`src/rtl/instr_sequencer_pkg.sv`:
```
// Shared definitions for the instruction sequencer: FSM state encoding,
// immediate-operand opcodes, PC step and opcode field position.
package instr_sequencer_pkg;

  typedef enum logic [2:0] {
    ST_IDLE,
    ST_FETCH,
    ST_DECODE,
    ST_EXECUTE,
    ST_WRITEBACK
  } seq_state_e;

  localparam logic [2:0]  ALUOP_IMM_A = 3'b110;
  localparam logic [2:0]  ALUOP_IMM_B = 3'b111;
  localparam logic [31:0] PC_STEP     = 32'd4;
  localparam int          OPC_MSB     = 31;
  localparam int          OPC_LSB     = 29;

  function automatic logic is_imm_op(input logic [31:0] instr);
    logic [2:0] opc;
    opc = instr[OPC_MSB:OPC_LSB];
    return (opc == ALUOP_IMM_A) || (opc == ALUOP_IMM_B);
  endfunction

endpackage

```
`src/rtl/instr_sequencer.sv`:
```
// Multi-cycle instruction sequencer: fetches n_instr words starting at RESET_PC
// and steps each one through decode, execute and writeback with one-hot strobes.
module instr_sequencer
  import instr_sequencer_pkg::*;
#(
  parameter logic [31:0] RESET_PC = 32'h0000_0000
) (
  input  logic        clk,
  input  logic        rst,
  input  logic        start,
  input  logic [15:0] n_instr,
  output logic        imem_req,
  output logic [31:0] imem_addr,
  input  logic        imem_ready,
  input  logic [31:0] imem_rdata,
  output logic [31:0] ir,
  output logic        op_b_imm,
  output logic        alu_en,
  output logic        rf_we,
  output logic        busy,
  output logic        done,
  output logic [15:0] retired
);

  seq_state_e  state;
  logic [31:0] pc;
  logic [15:0] remaining;

  assign imem_addr = pc;
  assign op_b_imm  = is_imm_op(ir);

  // Strobes are registered and set together with the state they belong to,
  // so each one is a clean flop output that is high only in its own state.
  always_ff @(posedge clk) begin
    if (rst) begin
      state     <= ST_IDLE;
      pc        <= RESET_PC;
      ir        <= '0;
      retired   <= '0;
      remaining <= '0;
      imem_req  <= 1'b0;
      alu_en    <= 1'b0;
      rf_we     <= 1'b0;
      busy      <= 1'b0;
      done      <= 1'b0;
    end else begin
      done <= 1'b0;
      case (state)
        ST_IDLE: begin
          if (start) begin
            if (n_instr != 16'd0) begin
              pc        <= RESET_PC;
              remaining <= n_instr;
              retired   <= '0;
              state     <= ST_FETCH;
              imem_req  <= 1'b1;
              busy      <= 1'b1;
            end else begin
              done <= 1'b1;
            end
          end
        end
        ST_FETCH: begin
          if (imem_ready) begin
            ir       <= imem_rdata;
            state    <= ST_DECODE;
            imem_req <= 1'b0;
          end
        end
        ST_DECODE: begin
          state  <= ST_EXECUTE;
          alu_en <= 1'b1;
        end
        ST_EXECUTE: begin
          state  <= ST_WRITEBACK;
          alu_en <= 1'b0;
          rf_we  <= 1'b1;
        end
        ST_WRITEBACK: begin
          rf_we     <= 1'b0;
          pc        <= pc + PC_STEP;
          retired   <= retired + 16'd1;
          remaining <= remaining - 16'd1;
          if (remaining == 16'd1) begin
            state <= ST_IDLE;
            busy  <= 1'b0;
            done  <= 1'b1;
          end else begin
            state    <= ST_FETCH;
            imem_req <= 1'b1;
          end
        end
        default: begin
          state    <= ST_IDLE;
          imem_req <= 1'b0;
          alu_en   <= 1'b0;
          rf_we    <= 1'b0;
          busy     <= 1'b0;
        end
      endcase
    end
  end

endmodule

```
`config.mk`:
```
export PLATFORM = ihp-sg13g2
export DESIGN_NAME = instr_sequencer
export DESIGN_NICKNAME = d
export VERILOG_FILES = /design/src/rtl/instr_sequencer_pkg.sv /design/src/rtl/instr_sequencer.sv
export SDC_FILE = /design/constraint.sdc
export NUM_CORES = 1
export LEC_CHECK = 0
export BUFFER_PORTS_ARGS = -buffer_cell sg13g2_buf_2
export CAP_MARGIN = 20
export CORE_MARGIN = 24
export CORE_UTILIZATION = 36
export DETAILED_ROUTE_END_ITERATION = 16
export GPL_ROUTABILITY_DRIVEN = 0
export SETUP_SLACK_MARGIN = 0.15
export SLEW_MARGIN = 0
export SYNTH_ARGS = -nofsm -noshare
export SYNTH_HDL_FRONTEND = slang
export SYNTH_SLANG_ARGS = --single-unit
```
`constraint.sdc`:
```
create_clock -name clk -period 1.6 [get_ports clk]
set_input_delay 0.32 -clock clk [delete_from_list [all_inputs] [get_ports clk]]
set_output_delay 0.32 -clock clk [all_outputs]
set_load 0.05 [all_outputs]
```
==> impl_summary.txt, run 1 <==
----------------------------------------------------
[Synthesis]
  Primary flip-flop cell chosen by synthesis mapping ... sg13g2_dfrbpq_1
  Post-synth top area cell ... sg13g2_dfrbpq_1
  Main combinational cell family by area after synthesis ... simple AND/OR/NAND/NOR gates
  Top cell types by occurrence after synthesis ... sg13g2_nand2_1, sg13g2_dfrbpq_1, sg13g2_a21oi_1
  Number of warnings issued by yosys ... 1
  Simple-gate portion of the synthesized area ... approximately 27%
  Post-synthesis compound-gate area fraction ... between 10% and 20%
  Syn avg cell area ... between 15 and 20 um^2
  Number of standard cells after synthesis ... about 660
  Share of the synthesized area in the top cell type ... between 40% and 50%
  Netlist Area Pre-Place ... 0.0104 mm^2
  Share of the yosys chip area belonging to registers ... 47.9%
  Seq cells post-synth ... 102
  Leading post-synthesis cells by cell area ... sg13g2_dfrbpq_1, sg13g2_a21oi_1, sg13g2_nand2_1
  Post-synthesis share of cell area spent on xor and xnor gates ... 0.278%
  Post-synthesis cell type count ... 36
  Most frequently used cell type in the post-synthesis netlist ... sg13g2_nand2_1
  Proportion of synthesized area in mux cells ... 4.18%

[Pwr]
  PnR Total Power ... roughly 6600 uW
  IR Drop Worst-Case VDD ... between 10000 and 15000 uV
  Total power divided by cell area ... 489 mW/mm^2
  Static leakage ... 0.987 uW

[Cells and area]
  Final #Nets ... 1005
  Final core utilization ... between 40% and 50%
  Area growth syn-to-layout ... 28.9%
  # diodes ... 0
  Share of final-layout standard cells stronger than drive strength 1 ... between 20% and 30%

[Detailed routing]
  Via density per instance ... 5.47
  Total wirelength of the detailed-routed design ... 23.6 mm
  Violation count after the first detailed-route iteration ... between 200 and 250
  Detailed-route via count ... about 5.3k
  WL/cell ... 24.5 um
  1st-pass router iterations ... 4
  Final routed DRC violation total ... 0
  Remaining antenna violation count after routing ... 0

[Placement]
  Count of buffers from port buffering ... roughly 140
  Estimated wirelength of the detail-placed design ... ~19 mm

[Clock network]
  Num Clock Sinks ... a little over 100
  Clock Path Buffers ... 2
  Cts bufs inserted ... 17
  Maximum level of the CTS H-tree ... 4
  Later-pin clock latency in the skew report ... 0.30 ns
  Worst-path clk slew ... 0.03 ns
  CTS Root Buffer Type ... sg13g2_buf_8
  Quantity of hold-fixing buffers added after cts ... 0
  Clock tree from TritonCTS ... done

[Timing]
  Max-fanout violation count ... 1
  Worst clock skew ... approximately 0.0028 ns
  FMAX ... ~750 MHz
  Worst slack on hold paths ... roughly 0.19 ns
  Max-slew violation count ... 0
  Setup repair after global routing missed its margin ... false
  Normalized max-slew margin ... between 80% and 90%
  Hold Vio Cnt, Final ... 0
  Crit path time final ... around 1.3 ns
  Actual slew at the worst max-slew pin ... 0.335 ns
  Summed negative setup slack over all endpoints ... 0 ns
  Final critical-path share of the clock period ... 83.8%
  Endpoints failing setup ... 0

[Floorplanning]
  Placeable core area ... 0.0283 mm^2
  Area of the die ... 0.0476 mm^2
  Initial cell density of the core ... between 30% and 40%
  Std cell rows ... 44
  Number of primary I/O pins ... 138
  Num tapcells ... 0
  Die Span X ... roughly 220 um
  Vert. Die Dim ... 218 um

[Global route]
  GRT Total Usage ... under 10%
  Total congestion overflow after global routing ... 0
  Number of antenna violations at the first check in global routing ... 0
  Maximum number of pins on one net before global-route repair ... 17
  Global-route wire length before repair ... 36.2 mm
  Via count of the first global-routing pass ... 5397

[Setup path]
  Worst Reg2Reg Path Length in Cells ... 6
  Reg-to-reg critical path startpoint ... imem_addr[4]
  Required arrival time at the worst endpoint ... approximately 1.8 ns
  Slack of the worst reg-to-reg path ... 0.27 ns
  Critical Path Source Type ... primary input
  Crit Reg-Reg Endpoint ... imem_addr[20]
  Capturing instance or port of the critical path ... retired[1]
  Signal arrival time at the worst endpoint ... 1.51 ns
  Largest fanout on the critical path ... 6
  Critical Path End Type ... register
  CP Class ... in2reg
  Worst setup path startpoint ... n_instr[15]

[Hold path]
  Classification of the worst-slack hold path ... in2reg

[Outcome]
  Result of the run ... complete, but fails checks
  Violations in the final reports ... fanout limit

[Run]
  Number of violations of the max-capacitance limit ... 0

----------------------------------------------------
stage by stage:
stage	cell area, um^2	instances	worst slack (ns)
global route	13400	961	0.154
detailed placement	12600	930	-0.0338
floorplan	11200	764	0.200
finish	13400	961	0.259
CTS	13400	957	0.186
global placement	12600	930	-0.0423
routing by layer:
| metal | global-route usage, % | wire, um | up-vias |
|---|---|---|---|
| Metal1 | - | - | 2866 |
| Metal2 | 16.5 | 12600 | 2315 |
| Metal3 | 10.7 | 10500 | 79 |
| Metal4 | 0 | 481 | 0 |
| Metal5 | 0 | 0 | - |
placed cells by master (no fill, tap or decap), types with 9 or more instances in the layout:
cell type        synthesis  routed
sg13g2_buf_2            20     155
sg13g2_nand2_1         103     103
sg13g2_dfrbpq_1        102     102
sg13g2_tiehi             1     102
sg13g2_a21oi_1         101     101
sg13g2_buf_1            23      58
sg13g2_nor2_1           36      36
sg13g2_o21ai_1          33      33
sg13g2_inv_1            22      32
sg13g2_nand3_1          27      27
sg13g2_mux2_1           24      24
sg13g2_and2_1           21      21
sg13g2_nor4_1           21      20
sg13g2_nor3_1           18      18
sg13g2_buf_16            0      16
sg13g2_nand4_1          14      14
sg13g2_or3_1            13      13
sg13g2_nand2b_1         13      13
sg13g2_nand3b_1          9       9
sg13g2_buf_8            10       9
logic make-up (layout without fill, tap and decap cells):
group           after synthesis  after routing
buf+inv                      81            278
xor+xnor                      2              2
flops                       102            102
compound gates              146            146
simple gates                305            305
mux                          24             24
other cells                   2            104
power by group:
part	switching [uW]	total, uW	internal [uW]
clock	777	2290	1520
combinational	411	672	261
sequential	45.2	3610	3560
worst max-delay path: stages:
cell and delay [ns]:
sg13g2_buf_2 0.06, sg13g2_nor4_1 0.19, sg13g2_buf_1 0.14, sg13g2_nand4_1 0.13, sg13g2_buf_2 0.14, sg13g2_a21oi_2 0.10, sg13g2_buf_2 0.14, sg13g2_buf_2 0.11
sg13g2_o21ai_1 0.09, sg13g2_a21oi_1 0.09
worst min-delay path by stage:
stage | from | end | cells past startpoint | slack (ns)
after floorplan | remaining[14] | remaining[14] | 2 | 0.29
after global placement | rf_we | rf_we | 2 | 0.28
after detailed placement | rf_we | rf_we | 2 | 0.28
after CTS | imem_rdata[18] | ir[18] | 3 | 0.16
after global routing | imem_rdata[19] | ir[19] | 3 | 0.16
final | imem_rdata[3] | ir[3] | 3 | 0.19
state kept, by name (all words and copies together), names as in the netlist:
name       cells
alu_en         1
busy           1
done           1
imem_addr     30
imem_req       1
ir            32
remaining     16
retired       16
rf_we          1
state          3
cell type report:
class / count / area, um^2
multi-input combinational: 477 / 4640
clock buffer: 17 / 749
clock inverter: 10 / 54.4
inverter: 22 / 120
fill: 1734 / 14800
sequential: 102 / 5000
timing repair buffer: 229 / 2130
tie: 104 / 755
timing repair:
item | in CTS | in global routing
setup buffers | 0 | 4
resized for setup | 0 | 3
endpoints found under the setup margin | 0 | 8
endpoints found under the hold margin | 0 | 0
Power figures use the tool's default switching activity.
==> run 2, diff against run 1 <==
- clock period: 1.6 -> 1.4 ns (I/O delays scaled with it)
==> impl_summary.txt, run 2 (synthesized netlist as in run 1, its figures left out) <==
----------------------------------------------------
[Pwr]
  Total power divided by cell area ... 535 mW/mm^2 (+9.4%)
  Power spent charging and discharging nets ... 1440 uW (+17%)
  IR Drop Worst-Case VDD ... 9980 uV (-2.3%)
  Sequential cell fraction of total power ... 54.3% (-0.6 points)
  Internal power component ... 6170 uW (+16%)
  Clk network pwr share ... 35.1% (+0.2 points)
  Combinational fraction of design power ... 10.7% (+0.5 points)
  Static leakage ... 0.947 uW (-4.1%)
  Sw frac ... 18.9% (+0.13 points)

[Floorplanning]
  Vert. Die Dim ... 218 um (unchanged)
  Placeable core area ... 0.0283 mm^2 (unchanged)
  Initial cell density of the core ... 36.9% (unchanged)
  Area of the die ... 0.0476 mm^2 (unchanged)
  Std cell rows ... 44 (unchanged)
  Number of primary I/O pins ... 138 (unchanged)
  Num tapcells ... 0 (unchanged)
  Die Span X ... 218 um (unchanged)

[Global route]
  Metal3 track utilization from global routing ... 11.1% (+0.44 points)
  Most Crowded Layer GR ... Metal2
  Global-route wire length before repair ... 37.1 mm (+2.3%)
  Number of antenna violations at the first check in global routing ... 0 (unchanged)
  Metal2 layer usage reported by global route ... 16.5% (+0.083 points)
  Total congestion overflow after global routing ... 0 (unchanged)
  GRT Total Usage ... 6.78% (+0.14 points)
  Maximum number of pins on one net before global-route repair ... 17 (unchanged)
  Metal4 Usage GRT ... 0% (unchanged)
  Via count of the first global-routing pass ... 5540 (+2.6%)

[Cells and area]
  Share of final-layout standard cells stronger than drive strength 1 ... 26.5% (+5.9 points)
  Commonest non-fill, non-tap cell in the layout ... sg13g2_buf_2
  Combined flip-flop and latch cell area ... 0.00505 mm^2 (+1.1%)
  Area taken by multi-input logic gates ... 0.00482 mm^2 (+4.0%)
  Area growth syn-to-layout ... 36.4%
  Final core utilization ... 50.3% (+2.8 points)
  # diodes ... 0 (unchanged)
  Filler instances ... 1697 (-2.1%)
  Final #Nets ... 1062 (+5.7%)
  Register with the highest flop count ... ir
  Post-route insts no fill ... 1023 (+6.5%)
  Leading cell types in the layout, fill and taps excluded ... sg13g2_buf_2, sg13g2_buf_1, sg13g2_tiehi
  Flip-flop count of the largest register, all copies and words added ... 32 (unchanged)

[Detailed routing]
  Final routed DRC violation total ... 0 (unchanged)
  WL/cell ... 24.3 um (-0.89%)
  Remaining antenna violation count after routing ... 0 (unchanged)
  1st-pass router iterations ... 4 (unchanged)
  Violation count after the first detailed-route iteration ... 196 (-20%)
  Detailed-route via count ... 5455 (+3.7%)
  Via density per instance ... 5.33 (-2.6%)
  Total wirelength of the detailed-routed design ... 24.9 mm (+5.5%)

[Timing]
  FMAX ... 770 MHz
  Endpoints failing setup ... 0 (unchanged)
  Summed negative setup slack over all endpoints ... 0 ns (unchanged)
  Worst slack on hold paths ... 0.144 ns (-0.0437 ns)
  Final critical-path share of the clock period ... 92.7%
  Worst clock skew ... 0.0128 ns (+0.00996 ns)
  Max-fanout violation count ... 1 (unchanged)
  Max-slew violation count ... 0 (unchanged)
  Actual slew at the worst max-slew pin ... 0.277 ns (-0.0577 ns)
  Setup repair after global routing missed its margin ... true
  Hold Vio Cnt, Final ... 0 (unchanged)
  Crit path time final ... about 1.3 ns
  Normalized max-slew margin ... 88.9% (+2.3 points)

[Clock network]
  Worst-path clk slew ... 0.03 ns (about the same)
  Maximum level of the CTS H-tree ... 4 (unchanged)
  Later-pin clock latency in the skew report ... 0.30 ns (about the same)
  Clock Path Buffers ... 2 (unchanged)
  Cts bufs inserted ... 17 (unchanged)
  Num Clock Sinks ... 102 (unchanged)
  CTS Root Buffer Type ... sg13g2_buf_8
  Clock tree from TritonCTS ... done

[Hold path]
  Classification of the worst-slack hold path ... in2reg

[Outcome]
  Result of the run ... complete, but fails checks
  Violations in the final reports ... fanout limit

[Placement]
  Number of placed instances, taps included ... 946 (+1.7%)
  Estimated wirelength of the detail-placed design ... 19.6 mm (+2.6%)
  Count of buffers from port buffering ... 135 (unchanged)

[Setup path]
  Required arrival time at the worst endpoint ... 1.59 ns (-0.18 ns)
  Top Family by Delay on Critical Path ... simple AND/OR/NAND/NOR gates
  Critical Path End Type ... register
  Critical Path Source Type ... register
  Slowest stage cell on the critical path ... sg13g2_dfrbpq_2
  Signal arrival time at the worst endpoint ... 1.49 ns (-0.02 ns)
  Worst Path Buf+Inv ... 1 (-4)
  Series of cell instances along the critical path ... and4_1, nand4_1, buf_4, nor4_2, nand3_1, mux2_1
  CP Class ... reg2reg
  Largest fanout on the critical path ... 5 (-1)
  Largest incremental delay on the critical path ... 0.21 ns (+0.02 ns)

[Run]
  Number of violations of the max-capacitance limit ... 0 (unchanged)

----------------------------------------------------
run 2: cell count changes in the layout (fill, tap and decap cells not counted), sizes merged:
cell	previous run	this run
buf	246	308
run 2: repair_timing:
action	CTS	global route
pin swaps	12	29
gates resized for setup	8	43
setup buffers	16	29
endpoints found under the hold margin	0	0
hold buffers	0	0
setup endpoints to repair	26	78
run 2: cell type report:
type,count,area share (%)
inverters,22,0.855
clock inverters,10,0.383
clock buffers,22,5.52
tie cells,104,5.31
repair buffers,286,18.5
multi-input cells,477,33.9
flip-flops and latches,102,35.5
run 2: metrics by stage:
stage | setup WS, ns | total power, uW | instance area (um^2)
final | 0.102 | 7610 | 14200
after global routing | 0.0261 | 7870 | 14200
after CTS | 0.0884 | 7630 | 13800
after detailed placement | -0.103 | 4930 | 12800
after global placement | -0.133 | 4920 | 12800
after floorplan | 0.105 | 4680 | 11300
run 2: routing by layer:
metal	vias up	wire length [um]
Metal5	-	0
Metal4	0	227
Metal3	52	10900
Metal2	2419	13800
Metal1	2984	-
run 2: worst min-delay path, cell delays in order:
cell            delay, ns
sg13g2_buf_2         0.06
sg13g2_nand2_1       0.03
sg13g2_a21oi_1       0.05
run 2: path summary, 6_finish.rpt:
check / start / to / slack [ns] / cells past startpoint
worst min-delay path: imem_rdata[14] / ir[14] / 0.14 / 3
worst max register to register: imem_addr[15] / imem_addr[31] / 0.10 / 6
worst max-delay path: imem_addr[15] / imem_addr[31] / 0.10 / 6
worst min register to register: rf_we / rf_we / 0.29 / 2
run 2: power by group through the flow:
stage	Combinational (uW)	Clock (uW)	Sequential, uW
after floorplan	445	0	4230
final	812	2670	4130
after detailed placement	765	0	4160
after global placement	760	0	4160
after global routing	891	2840	4130
after CTS	774	2730	4120
==> run 3, diff against run 2 <==
- SETUP_SLACK_MARGIN: 0.15 -> 0.4
- SKIP_LAST_GASP: unset -> 1
==> impl_summary.txt, run 3 (synthesized netlist as in run 1, its figures left out) <==
----------------------------------------------------
[Clock network]
  CTS Root Buffer Type ... sg13g2_buf_8
  Num Clock Sinks ... 102 (unchanged)
  Cts bufs inserted ... 17 (unchanged)
  Maximum level of the CTS H-tree ... 4 (unchanged)
  Worst-path clk slew ... 0.03 ns (about the same)
  Clock tree from TritonCTS ... done
  Later-pin clock latency in the skew report ... 0.31 ns (about the same)
  Clock Path Buffers ... 2 (unchanged)

[Timing]
  Worst clock skew ... 0.0110 ns (-0.00179 ns)
  Normalized max-slew margin ... 89.6% (+0.68 points)
  Actual slew at the worst max-slew pin ... 0.260 ns (-0.0171 ns)
  FMAX ... 781 MHz (+1.4%)
  Max-slew violation count ... 0 (unchanged)
  Max-fanout violation count ... 1 (unchanged)
  Final critical-path share of the clock period ... 91.4% (-1.3 points)
  Crit path time final ... 1.28 ns (-0.0182 ns)
  Setup repair after global routing missed its margin ... true
  Hold Vio Cnt, Final ... 0 (unchanged)
  Endpoints failing setup ... 0 (unchanged)
  Final setup slack of the worst path ... 0.120 ns (+0.0182 ns)

[Setup path]
  Worst Path Buf+Inv ... 2 (+1)
  Critical Path End Type ... register
  Top Family by Delay on Critical Path ... simple AND/OR/NAND/NOR gates
  Largest incremental delay on the critical path ... 0.22 ns (about the same)
  Required arrival time at the worst endpoint ... 1.58 ns (about the same)
  Signal arrival time at the worst endpoint ... 1.46 ns (-0.03 ns)
  Worst Reg2Reg Path Length in Cells ... 7 (+1)
  Number of gates on the worst path with buffers counted ... 7 (+1)
  Series of cell instances along the critical path ... and4_1, nand4_1, buf_4, buf_1, nor4_2, mux2_1, a21oi_2
  Slack of the worst reg-to-reg path ... 0.12 ns (+0.02 ns)
  CP Class ... reg2reg
  Largest fanout on the critical path ... 5 (unchanged)
  Slowest stage cell on the critical path ... sg13g2_mux2_1
  Critical Path Source Type ... register

[Detailed routing]
  Detailed-route via count ... 5817 (+6.6%)
  Final routed DRC violation total ... 0 (unchanged)
  Remaining antenna violation count after routing ... 0 (unchanged)
  Via density per instance ... 5.43 (+1.9%)
  Violation count after the first detailed-route iteration ... 313 (+60%)
  Total wirelength of the detailed-routed design ... 27.1 mm (+8.9%)
  WL/cell ... 25.3 um (+4.0%)
  1st-pass router iterations ... 5 (+1)

[Global route]
  Via count of the first global-routing pass ... 5848 (+5.6%)
  GRT Total Usage ... 7.12% (+0.34 points)
  Total congestion overflow after global routing ... 0 (unchanged)
  Number of antenna violations at the first check in global routing ... 0 (unchanged)
  Maximum number of pins on one net before global-route repair ... 17 (unchanged)
  Global-route wire length before repair ... 38.8 mm (+4.7%)

[Cells and area]
  Share of final-layout standard cells stronger than drive strength 1 ... 43.5% (+17 points)
  Post-route insts no fill ... 1071 (+4.7%)
  Final #Nets ... 1111 (+4.6%)
  Flip-flop count of the largest register, all copies and words added ... 32 (unchanged)
  Register with the highest flop count ... ir
  Commonest non-fill, non-tap cell in the layout ... sg13g2_buf_2
  Area growth syn-to-layout ... 62.5%
  # diodes ... 0 (unchanged)
  Filler instances ... 1437 (-15%)
  Leading cell types in the layout, fill and taps excluded ... sg13g2_buf_2, sg13g2_buf_1, sg13g2_tiehi
  Final core utilization ... 60.0% (+9.6 points)

[Run]
  Number of violations of the max-capacitance limit ... 0 (unchanged)

[Placement]
  Number of placed instances, taps included ... 935 (-1.2%)
  Estimated wirelength of the detail-placed design ... 19.1 mm (-2.3%)
  Count of buffers from port buffering ... 135 (unchanged)
  Worst slack at placement ... -0.0954 ns (+0.00790 ns)

[Floorplanning]
  Vert. Die Dim ... 218 um (unchanged)
  Num tapcells ... 0 (unchanged)
  Area of the die ... 0.0476 mm^2 (unchanged)
  Die Span X ... 218 um (unchanged)
  Initial cell density of the core ... 36.9% (unchanged)
  Number of primary I/O pins ... 138 (unchanged)
  Std cell rows ... 44 (unchanged)
  Placeable core area ... 0.0283 mm^2 (unchanged)

[Pwr]
  IR Drop Worst-Case VDD ... 14300 uV (+43%)
  Static leakage ... 0.870 uW (-8.1%)
  Total power divided by cell area ... 471 mW/mm^2 (-12%)

[Outcome]
  Result of the run ... complete, but fails checks
  Violations in the final reports ... fanout limit

[Hold path]
  Classification of the worst-slack hold path ... in2reg
  Number of cells on the worst hold path ... 3 (unchanged)

----------------------------------------------------
[run 3: cell count changes in the layout (fill, tap and decap cells not counted), moves of 10 or more]
cell and delta:
sg13g2_nor3_1 -10, sg13g2_buf_16 +12, sg13g2_dfrbpq_1 -25, sg13g2_a21oi_1 -42, sg13g2_dfrbpq_2 +25, sg13g2_nor3_2 +10, sg13g2_nand2_1 -52, sg13g2_buf_2 -45
sg13g2_nand2_2 +52, sg13g2_buf_8 +83, sg13g2_a21oi_2 +42
[run 3: worst register-to-register path, stage delays in order, from the launching register on]
cell and delay, ns:
sg13g2_dfrbpq_2 0.19, sg13g2_and4_1 0.19, sg13g2_nand4_1 0.12, sg13g2_buf_4 0.12, sg13g2_buf_1 0.08, sg13g2_nor4_2 0.15
sg13g2_mux2_1 0.22, sg13g2_a21oi_2 0.07
[run 3: repair_timing]
item | in CTS | in global routing
cloned | 0 | 0
setup buffers | 63 | 42
setup endpoints to repair | 111 | 147
gates resized for setup | 112 | 261
pin swaps | 66 | 111
hold buffers | 0 | 0
[run 3: worst paths after layout]
| check | from | endpoint |
|---|---|---|
| max | imem_addr[13] | imem_addr[30] |
| min | imem_rdata[4] | ir[4] |
| max reg2reg | imem_addr[13] | imem_addr[30] |
| min reg2reg | ir[29] | ir[29] |
[run 3: where the power goes]
group          total [uW]  switching [uW]  internal [uW]
clock network        2680             915           1770
logic                1160             596            560
registers            4140            53.0           4080
total                7970            1560           6410
[run 3: area by class of cell]
| cell class | instances | area (um^2) | area share, % |
|---|---|---|---|
| clock buffer | 21 | 778 | 4.59 |
| clock inverter | 10 | 54.4 | 0.321 |
| inverter | 22 | 122 | 0.717 |
| multi-input combinational | 477 | 5430 | 32.0 |
| sequential | 102 | 5100 | 30.1 |
| tie | 104 | 755 | 4.45 |
| timing repair buffer | 335 | 4710 | 27.8 |
[run 3: per-stage QoR]
step | TNS (ns) | hold WS (ns) | cell area, um^2 | power [uW]
floorplan | 0 | 0.300 | 11700 | 4770
global placement | -1.80 | 0.277 | 12900 | 4950
detailed placement | -2.71 | 0.290 | 12900 | 4960
CTS | 0 | 0.119 | 15000 | 7810
global route | 0 | 0.0955 | 16900 | 8250
finish | 0 | 0.148 | 16900 | 7970
[run 3: layer usage]
| metal | global-route usage (%) | vias up | wire, um |
|---|---|---|---|
| Metal2 | 17.1 | 2633 | 14200 |
| Metal3 | 11.9 | 100 | 12100 |
| Metal1 | - | 3084 | - |
| Metal4 | 0 | 0 | 760 |
| Metal5 | 0 | - | 0 |
